<file path="src/rtl/alu_ex_stage_if.sv">
// alu_ex_stage_if: upstream bundle, ALU hookup and downstream result signals of the execute stage.
interface alu_ex_stage_if #(
   parameter int DATA_W = 32,
   parameter int RD_W = 5,
   parameter int CNT_W = 16
);
   logic in_valid;
   logic in_ready;
   logic [2:0] in_op;
   logic [DATA_W-1:0] in_a;
   logic [DATA_W-1:0] in_b;
   logic [RD_W-1:0] in_rd;
   logic [1:0] in_br;
   logic [2:0] alu_op;
   logic [DATA_W-1:0] alu_a;
   logic [DATA_W-1:0] alu_b;
   logic [DATA_W-1:0] alu_res;
   logic alu_zero;
   logic alu_ovf;
   logic out_valid;
   logic out_ready;
   logic [DATA_W-1:0] out_res;
   logic [RD_W-1:0] out_rd;
   logic out_wen;
   logic out_taken;
   logic out_ovf;
   logic [CNT_W-1:0] ovf_cnt;
   modport slave (
      input in_valid, in_op, in_a, in_b, in_rd, in_br, alu_res, alu_zero, alu_ovf, out_ready,
      output in_ready, alu_op, alu_a, alu_b, out_valid, out_res, out_rd, out_wen, out_taken, out_ovf, ovf_cnt
   );
   modport master (
      output in_valid, in_op, in_a, in_b, in_rd, in_br, alu_res, alu_zero, alu_ovf, out_ready,
      input in_ready, alu_op, alu_a, alu_b, out_valid, out_res, out_rd, out_wen, out_taken, out_ovf, ovf_cnt
   );
endinterface

</file>
<file path="src/rtl/alu_ex_stage.sv">
// alu_ex_stage: two-register execute stage; S1 feeds an external ALU, S2 captures result plus writeback/branch info.
module alu_ex_stage #(
   parameter int DATA_W = 32,
   parameter int RD_W = 5,
   parameter int CNT_W = 16
) (
   input logic clk,
   input logic rst_n,
   input logic flush,
   alu_ex_stage_if.slave bus
);
   logic s1_valid;
   logic [2:0] s1_op;
   logic [DATA_W-1:0] s1_a;
   logic [DATA_W-1:0] s1_b;
   logic [RD_W-1:0] s1_rd;
   logic [1:0] s1_br;
   logic s2_valid;
   logic [DATA_W-1:0] s2_res;
   logic [RD_W-1:0] s2_rd;
   logic s2_wen;
   logic s2_taken;
   logic s2_ovf;
   logic [CNT_W-1:0] cnt;
   logic s2_adv;
   logic acc;
   logic drain;
   logic ovf_n;
   logic taken_n;
   logic wen_n;
   assign s2_adv = s1_valid && (!s2_valid || bus.out_ready);
   assign bus.in_ready = !s1_valid || s2_adv;
   assign acc = bus.in_valid && bus.in_ready;
   assign drain = s2_valid && bus.out_ready;
   // only add/sub overflow is architectural; the ALU flag is meaningless for other ops
   assign ovf_n = bus.alu_ovf && (s1_op == 3'b010 || s1_op == 3'b110);
   assign taken_n = (s1_br == 2'b01 && bus.alu_zero) || (s1_br == 2'b10 && !bus.alu_zero);
   assign wen_n = (s1_rd != '0) && (s1_br == 2'b00 || s1_br == 2'b11) && !ovf_n;
   assign bus.alu_op = s1_op;
   assign bus.alu_a = s1_a;
   assign bus.alu_b = s1_b;
   assign bus.out_valid = s2_valid;
   assign bus.out_res = s2_res;
   assign bus.out_rd = s2_rd;
   assign bus.out_wen = s2_wen;
   assign bus.out_taken = s2_taken;
   assign bus.out_ovf = s2_ovf;
   assign bus.ovf_cnt = cnt;
   always_ff @(posedge clk or negedge rst_n) begin
      if (!rst_n) begin
         s1_valid <= 1'b0;
         s1_op <= 3'b000;
         s1_a <= '0;
         s1_b <= '0;
         s1_rd <= '0;
         s1_br <= 2'b00;
      end else begin
         s1_valid <= flush ? 1'b0 : acc ? 1'b1 : s2_adv ? 1'b0 : s1_valid;
         if (acc) begin
            s1_op <= bus.in_op;
            s1_a <= bus.in_a;
            s1_b <= bus.in_b;
            s1_rd <= bus.in_rd;
            s1_br <= bus.in_br;
         end
      end
   end
   always_ff @(posedge clk or negedge rst_n) begin
      if (!rst_n) begin
         s2_valid <= 1'b0;
         s2_res <= '0;
         s2_rd <= '0;
         s2_wen <= 1'b0;
         s2_taken <= 1'b0;
         s2_ovf <= 1'b0;
      end else begin
         s2_valid <= flush ? 1'b0 : s2_adv ? 1'b1 : drain ? 1'b0 : s2_valid;
         if (s2_adv) begin
            s2_res <= bus.alu_res;
            s2_rd <= s1_rd;
            s2_wen <= wen_n;
            s2_taken <= taken_n;
            s2_ovf <= ovf_n;
         end
      end
   end
   // delivered-overflow counter survives flush; saturates rather than wrapping
   always_ff @(posedge clk or negedge rst_n) begin
      if (!rst_n) cnt <= '0;
      else if (drain && s2_ovf && !(&cnt)) cnt <= cnt + 1'b1;
   end
endmodule

</file>
<file path="src/flat_wrapper.sv">
// flat-port wrapper written by rule: the top's interface ports become plain ports
module alu_ex_stage_flat 
#(
   parameter int DATA_W = 32,
   parameter int RD_W = 5,
   parameter int CNT_W = 16
)
  (clk, rst_n, flush, bus_in_valid, bus_in_op, bus_in_a, bus_in_b, bus_in_rd, bus_in_br, bus_alu_res, bus_alu_zero, bus_alu_ovf, bus_out_ready, bus_in_ready, bus_alu_op, bus_alu_a, bus_alu_b, bus_out_valid, bus_out_res, bus_out_rd, bus_out_wen, bus_out_taken, bus_out_ovf, bus_ovf_cnt);
  alu_ex_stage_if #(.DATA_W(DATA_W), .RD_W(RD_W), .CNT_W(CNT_W)) bus_i ();
  input logic clk;
  input logic rst_n;
  input logic flush;
  input wire logic [$bits(bus_i.in_valid)-1:0] bus_in_valid;
  input wire logic [$bits(bus_i.in_op)-1:0] bus_in_op;
  input wire logic [$bits(bus_i.in_a)-1:0] bus_in_a;
  input wire logic [$bits(bus_i.in_b)-1:0] bus_in_b;
  input wire logic [$bits(bus_i.in_rd)-1:0] bus_in_rd;
  input wire logic [$bits(bus_i.in_br)-1:0] bus_in_br;
  input wire logic [$bits(bus_i.alu_res)-1:0] bus_alu_res;
  input wire logic [$bits(bus_i.alu_zero)-1:0] bus_alu_zero;
  input wire logic [$bits(bus_i.alu_ovf)-1:0] bus_alu_ovf;
  input wire logic [$bits(bus_i.out_ready)-1:0] bus_out_ready;
  output wire logic [$bits(bus_i.in_ready)-1:0] bus_in_ready;
  output wire logic [$bits(bus_i.alu_op)-1:0] bus_alu_op;
  output wire logic [$bits(bus_i.alu_a)-1:0] bus_alu_a;
  output wire logic [$bits(bus_i.alu_b)-1:0] bus_alu_b;
  output wire logic [$bits(bus_i.out_valid)-1:0] bus_out_valid;
  output wire logic [$bits(bus_i.out_res)-1:0] bus_out_res;
  output wire logic [$bits(bus_i.out_rd)-1:0] bus_out_rd;
  output wire logic [$bits(bus_i.out_wen)-1:0] bus_out_wen;
  output wire logic [$bits(bus_i.out_taken)-1:0] bus_out_taken;
  output wire logic [$bits(bus_i.out_ovf)-1:0] bus_out_ovf;
  output wire logic [$bits(bus_i.ovf_cnt)-1:0] bus_ovf_cnt;
  assign bus_i.in_valid = bus_in_valid;
  assign bus_i.in_op = bus_in_op;
  assign bus_i.in_a = bus_in_a;
  assign bus_i.in_b = bus_in_b;
  assign bus_i.in_rd = bus_in_rd;
  assign bus_i.in_br = bus_in_br;
  assign bus_i.alu_res = bus_alu_res;
  assign bus_i.alu_zero = bus_alu_zero;
  assign bus_i.alu_ovf = bus_alu_ovf;
  assign bus_i.out_ready = bus_out_ready;
  assign bus_in_ready = bus_i.in_ready;
  assign bus_alu_op = bus_i.alu_op;
  assign bus_alu_a = bus_i.alu_a;
  assign bus_alu_b = bus_i.alu_b;
  assign bus_out_valid = bus_i.out_valid;
  assign bus_out_res = bus_i.out_res;
  assign bus_out_rd = bus_i.out_rd;
  assign bus_out_wen = bus_i.out_wen;
  assign bus_out_taken = bus_i.out_taken;
  assign bus_out_ovf = bus_i.out_ovf;
  assign bus_ovf_cnt = bus_i.ovf_cnt;
  alu_ex_stage #(.DATA_W(DATA_W), .RD_W(RD_W), .CNT_W(CNT_W)) u_core (.clk(clk), .rst_n(rst_n), .flush(flush), .bus(bus_i));
endmodule
</file>
<file path="config.mk">
export PLATFORM = ihp-sg13g2
export DESIGN_NAME = alu_ex_stage_flat
export DESIGN_NICKNAME = d
export VERILOG_FILES = /design/src/rtl/alu_ex_stage_if.sv /design/src/rtl/alu_ex_stage.sv /design/src/flat_wrapper.sv
export SDC_FILE = /design/constraint.sdc
export NUM_CORES = 1
export LEC_CHECK = 0
export ABC_CLOCK_PERIOD_IN_PS = 1150
export BUFFER_PORTS_ARGS = -buffer_cell sg13g2_buf_2
export CORE_MARGIN = 20
export CORE_UTILIZATION = 30
export DETAILED_ROUTE_END_ITERATION = 10
export HOLD_SLACK_MARGIN = 0.06
export PLACE_DENSITY = 0.67
export SYNTH_ARGS = -nofsm -noshare
export SYNTH_HDL_FRONTEND = slang
export SYNTH_SLANG_ARGS = --single-unit
</file>
<file path="constraint.sdc">
create_clock -name clk -period 1.15 [get_ports clk]
set_input_delay 0.1725 -clock clk [delete_from_list [all_inputs] [get_ports clk]]
set_output_delay 0.1725 -clock clk [all_outputs]
set_load 0.005 [all_outputs]
</file>
==> results.json, run 1 <==
{
  "drc_errors": 0,
  "dp_slack_ps": -36.7,
  "grt_use_total_pct": 7.21,
  "worstReg2RegEnd": "u_core.bus.ovf_cnt[13]",
  "tritoncts": "done",
  "avgViaCountPerCell": 5.50,
  "ys_types": 22,
  "synth-seq-area-share_pct": 68.8,
  "avgSynthCellArea_um2": 28.0,
  "synth_area_mm2": 0.00940,
  "gr-total-overflow": 0,
  "io_pins": 238,
  "dr.pass1.iters": 4,
  "grt_pass1_wl_um": 37700,
  "setup_viol": 0,
  "min_period_over_period_pct": 96.7,
  "final_common_cell": "buf_2",
  "drt_iter0_markers": 147,
  "clkLatencyLatePin_ps": 380,
  "coreArea_mm2": 0.0307,
  "status": "finished with violations",
  "hold_viol": 0,
  "clk_pin_slew_ps": 20,
  "fill_cells": 1579,
  "place_area_mm2": 0.0122,
  "routed_wl_um": 25700,
  "mostFrequentLayoutCells": "buf_2, dfrbpq_1, mux2_1, dlygate4sd3_1, buf_8",
  "leakagePower_uw": 1.12,
  "worst_slack_ps": 37.4,
  "ys_ff_latch": 132,
  "maxCapViolations": 0,
  "drive_above_1_share_pct": 41.1,
  "slew_viol_final": 0,
  "timing.fmax_mhz": 899,
  "ant_nets": 0,
  "die_y_um": 217,
  "drv_fanout": 1,
  "p_per_area_mw_per_mm2": 911,
  "syn-num-nets": 449,
  "reg2reg_slack_ps": 40,
  "reg2reg_depth": 5,
  "numCtsBuffers": 49,
  "vdd_drop_max_mv": 34.1,
  "end_kind": "flip-flop",
  "nNetsFinal": 904,
  "wl_per_cell_um": 32.3,
  "cts-root-buf": "buf_8",
  "tap_cells": 0,
  "whs_ps": 91.3,
  "antenna_cells": 0,
  "grt_max_degree": 17,
  "first_global_vias": 4793,
  "final_cell_area_mm2": 0.0156,
  "cp_max_fo": 3,
  "numPortBuffers": 237,
  "htreeDepth": 5,
  "start_kind": "flip-flop",
  "cts_sinks": 132,
  "gp_congestion": 0.623,
  "crit_start": "u_core.bus.ovf_cnt[7]",
  "ys_warn_count": 1,
  "min_path_type": "primary input to flip-flop",
  "num_rows": 46,
  "tightest_slew_ps": 218,
  "cp.arrival_ps": 1370,
  "finClkSkew_ps": 14.3,
  "crit_end": "u_core.bus.ovf_cnt[13]",
  "violations": "max-fanout violations",
  "syn-instance-count": 336,
  "area_delta_synth_final_pct": 66.0,
  "layout_min_cycle_time_ps": 1110,
  "max_slew_margin_pct": 91.3,
  "dieArea_mm2": 0.0471,
  "vias": 4375,
  "fp.dieW_um": 217,
  "cts_buffer_depth": 3,
  "cp.required_ps": 1400,
  "rsz0062_at_grt": "yes",
  "antenna_found_initial": 0,
  "reg2reg_from": "u_core.bus.ovf_cnt[7]",
  "hpwlAfterDp_um": 18500,
  "crit_type": "flip-flop to flip-flop",
  "final_util_pct": 50.8,
  "initial_core_util_pct": 30.6
}
==> flip-flops by register name (all words and copies together), names as in the netlist, 2 cells and up <==
name / flops
u_core.bus.ovf_cnt: 16
u_core.bus.out_rd: 5
u_core.s1_br: 2
u_core.bus.alu_op: 3
u_core.bus.out_res: 32
u_core.s1_rd: 5
u_core.bus.alu_a: 32
u_core.bus.alu_b: 32
==> cells by family after synthesis <==
group                  after synthesis  synth area share (%)
AND/OR/NAND/NOR                     47                  5.02
AO/OA/AOI/OAI                       18                  1.74
multiplexers                       115                  22.2
XOR/XNOR                             6                 0.927
flip-flops                         132                  68.8
buffers and inverters               18                  1.29
==> final cells by class <==
class	count	area [um^2]	area share (%)
clock inverter	4	21.8	0.140
clock buffer	51	1520	9.73
inverter	5	27.2	0.174
multi-input combinational	186	2810	18.0
sequential	132	6470	41.5
timing repair buffer	417	4760	30.5
==> what timing repair did <==
item	CTS	global route
gates resized for setup	0	3
setup buffers	0	5
hold buffers	109	1
endpoints found under the setup margin	0	11
endpoints found under the hold margin	109	3
==> per-layer routing <==
| metal | wire (um) | track usage (%) | up-vias |
|---|---|---|---|
| Metal1 | - | - | 2233 |
| Metal2 | 14400 | 18.5 | 2080 |
| Metal5 | 0 | 0 | - |
| Metal3 | 11000 | 11.1 | 60 |
| Metal4 | 256 | 0.0654 | 2 |
==> critical path, stage by stage (launching register included) <==
cell and delay, ps:
dfrbpq_1 180, nand3_1 200, nor4_2 220, buf_2 140, nand3_1 100, mux2_1 160
==> power breakdown <==
part	internal, uW	switching [uW]	total (uW)
clock	4150	1660	5810
combinational	933	490	1420
sequential	6780	207	6990
==> synth_stat cells <==
| cell type | count | area, um^2 |
|---|---|---|
| nor4_2 | 2 | 43.5 |
| nor3_1 | 1 | 9.07 |
| mux2_1 | 114 | 2070 |
| inv_1 | 5 | 27.2 |
| dfrbpq_1 | 132 | 6470 |
| nand2b_1 | 4 | 36.3 |
| xnor2_1 | 2 | 29.0 |
| nand3b_1 | 2 | 25.4 |
| buf_1 | 13 | 94.3 |
| nor2_1 | 3 | 21.8 |
| nand4_1 | 8 | 87.1 |
| and2_1 | 3 | 27.2 |
| a21oi_1 | 10 | 90.7 |
| or2_1 | 1 | 9.07 |
| nor4_1 | 5 | 54.4 |
| o21ai_1 | 8 | 72.6 |
| nand2_1 | 9 | 65.3 |
| mux2_2 | 1 | 20.0 |
| and4_1 | 2 | 29.0 |
| nand3_1 | 5 | 45.4 |
| xor2_1 | 4 | 58.1 |
| nor2b_1 | 2 | 18.1 |
==> worst min path at each step <==
stage / start / end / slack, ps / cells past startpoint
6_report: bus_alu_zero / u_core.bus.out_taken / 90 / 3
5_1_grt: bus_out_ready / u_core.bus.ovf_cnt[0] / 110 / 4
4_1_cts: bus_alu_zero / u_core.bus.out_taken / 60 / 3
3_5_place_dp: u_core.bus.ovf_cnt[9] / u_core.bus.ovf_cnt[9] / 290 / 1
3_3_place_gp: u_core.bus.ovf_cnt[9] / u_core.bus.ovf_cnt[9] / 280 / 1
2_1_floorplan: flush / u_core.bus.out_valid / 230 / 1
==> per-stage QoR <==
step	power, uW	setup TNS [ps]	cells
after floorplan	7380	-74.8	336
after global placement	8170	0	625
after detailed placement	8210	-36.7	625
after CTS	14300	0	789
after global routing	14700	-21.7	795
final	14200	0	795
Note: power is estimated with default switching activity, not from simulation.
==> inputs of run 2 (changes only) <==
--- a/config.mk
+++ b/config.mk
@@ -5,13 +5,13 @@
 export SDC_FILE = /design/constraint.sdc
 export NUM_CORES = 1
 export LEC_CHECK = 0
-export ABC_CLOCK_PERIOD_IN_PS = 1150
+export ABC_CLOCK_PERIOD_IN_PS = 1390
 export BUFFER_PORTS_ARGS = -buffer_cell sg13g2_buf_2
 export CORE_MARGIN = 20
 export CORE_UTILIZATION = 30
 export DETAILED_ROUTE_END_ITERATION = 10
 export HOLD_SLACK_MARGIN = 0.06
-export PLACE_DENSITY = 0.67
+export PLACE_DENSITY = 0.65
 export SYNTH_ARGS = -nofsm -noshare
 export SYNTH_HDL_FRONTEND = slang
 export SYNTH_SLANG_ARGS = --single-unit
==> constraint.sdc (replaced) <==
create_clock -name clk -period 1.39 [get_ports clk]
set_input_delay 0.2085 -clock clk [delete_from_list [all_inputs] [get_ports clk]]
set_output_delay 0.2085 -clock clk [all_outputs]
set_load 0.005 [all_outputs]
==> run 2 against run 1 <==
  * The run still ends with max-fanout violations unresolved
  * Sequential share of layout area is 0.95 points higher
  * Sequential cell count stayed put
  * Critical path type unchanged
  * Combinational power is 20% lower
  * Clock skew is 9.6 ps lower
==> results.json, run 2 (same netlist as run 1, synthesis figures left out) <==
{
  "grt_max_degree": 17,
  "gr-total-overflow": 0,
  "cp_max_fo": 8,
  "die_y_um": 217,
  "multi_input_area_mm2": 0.00281,
  "maxCapViolations": 0,
  "gp_congestion": 0.619,
  "hpwlAfterDp_um": 18000,
  "grt_use_total_pct": 7.08,
  "htreeDepth": 5,
  "status": "finished with violations",
  "numCtsBuffers": 49,
  "avgViaCountPerCell": 5.34,
  "nNetsFinal": 881,
  "rsz0062_at_grt": "no",
  "min_path_type": "primary input to flip-flop",
  "timing.fmax_mhz": 835,
  "drv_fanout": 1,
  "cts-resized-gates": 0,
  "first_global_vias": 4638,
  "finClkSkew_ps": 4.69,
  "vdd_drop_max_mv": 5.24,
  "cts-root-buf": "buf_8",
  "initial_core_util_pct": 30.6,
  "path_cells": "nand2b_1, or2_1, nand2_1, buf_8, buf_1, mux2_1",
  "coreArea_mm2": 0.0307,
  "dieArea_mm2": 0.0471,
  "violations": "max-fanout violations",
  "start_kind": "flip-flop",
  "tap_cells": 0,
  "crit_slowest_cell": "dfrbpq_1",
  "postCtsSetupBuffers": 0,
  "routed_wl_um": 25000,
  "hold_viol": 0,
  "layout_min_cycle_time_ps": 1200,
  "leakagePower_uw": 1.13,
  "seq_area_mm2": 0.00647,
  "drc_errors": 0,
  "power_uw": 11700,
  "end_kind": "flip-flop",
  "min_period_over_period_pct": 86.1,
  "worst_slack_ps": 193,
  "slowest_delay_ps": 220,
  "fp.dieW_um": 217,
  "ant_nets": 0,
  "fill_cells": 1625,
  "vias": 4115,
  "dr.pass1.iters": 4,
  "numPortBuffers": 237,
  "crit_type": "flip-flop to flip-flop",
  "tritoncts": "done",
  "cts_sinks": 132,
  "cp.required_ps": 1630,
  "dp_slack_ps": 109,
  "slew_viol_final": 0,
  "wl_per_cell_um": 32.5,
  "clk_pin_slew_ps": 20,
  "drt_iter0_markers": 141,
  "setup_viol": 0,
  "tightest_slew_ps": 234,
  "antenna_found_initial": 0,
  "mostFrequentLayoutCells": "buf_2, dfrbpq_1, mux2_1, dlygate4sd3_1, buf_8",
  "clkLatencyLatePin_ps": 360,
  "cp.arrival_ps": 1440,
  "grt_pass1_wl_um": 37000,
  "reg2reg_slack_ps": 190,
  "p_per_area_mw_per_mm2": 767,
  "cts_buffer_depth": 3,
  "num_rows": 46,
  "area_delta_synth_final_pct": 62.2,
  "final_common_cell": "buf_2",
  "max_slew_margin_pct": 90.7,
  "io_pins": 238,
  "finalSetupTns_ps": 0,
  "antenna_cells": 0,
  "drive_above_1_share_pct": 39.9
}
[run 2: layer usage]
layer   part of all wire (%)  track usage, %  wire [um]  up-vias
Metal1                     -               -          -     2186
Metal2                    55            17.7      13700     1885
Metal3                    44            11.2      11000       44
Metal4                   1.3          0.0747        316        0
Metal5                     0               0          0        -
[run 2: final cells by class]
type                       count  area share, %
sequential                   132           42.4
clock inverter                 4          0.143
clock buffer                  49           9.87
multi-input combinational    186           18.4
timing repair buffer         394           29.0
inverter                       5          0.179
[run 2: through the flow]
stage / area (um^2) / util (%) / cells / hold slack, ps
CTS: 15200 / 49.6 / 770 / 72.2
finish: 15200 / 49.6 / 770 / 83.2
floorplan: 9400 / - / 336 / 261
global route: 15200 / 49.6 / 770 / 81.7
detailed placement: 12000 / 38.9 / 609 / 290
global placement: 12000 / 38.9 / 609 / 284
[run 2: where the power goes]
part           internal, uW  switching (uW)
sequential             5610             168
clock                  3410            1370
combinational           745             398
total                  9760            1930
[run 2: critical path, delay by kind of cell, from the launching register on]
kind / cells / cell delay (ps)
simple gates: 3 / 330
buf+inv: 2 / 310
flops: 1 / 220
mux: 1 / 210
[run 2: worst paths after layout]
path                                       from                    to  cells after the start
min in group asynchronous                 rst_n  u_core.bus.alu_op[2]                      1
max in group asynchronous                 rst_n   u_core.bus.alu_b[6]                      4
min                                 bus_alu_ovf    u_core.bus.out_ovf                      3
min reg2reg                  u_core.bus.out_wen    u_core.bus.out_wen                      2
max                        u_core.bus.out_valid  u_core.bus.alu_b[31]                      6
max reg2reg                u_core.bus.out_valid  u_core.bus.alu_b[31]                      6
[run 2: what timing repair did]
action / in CTS / in global routing
hold endpoints to repair: 108 / 0
setup endpoints to repair: 0 / 0
hold buffers: 108 / 0
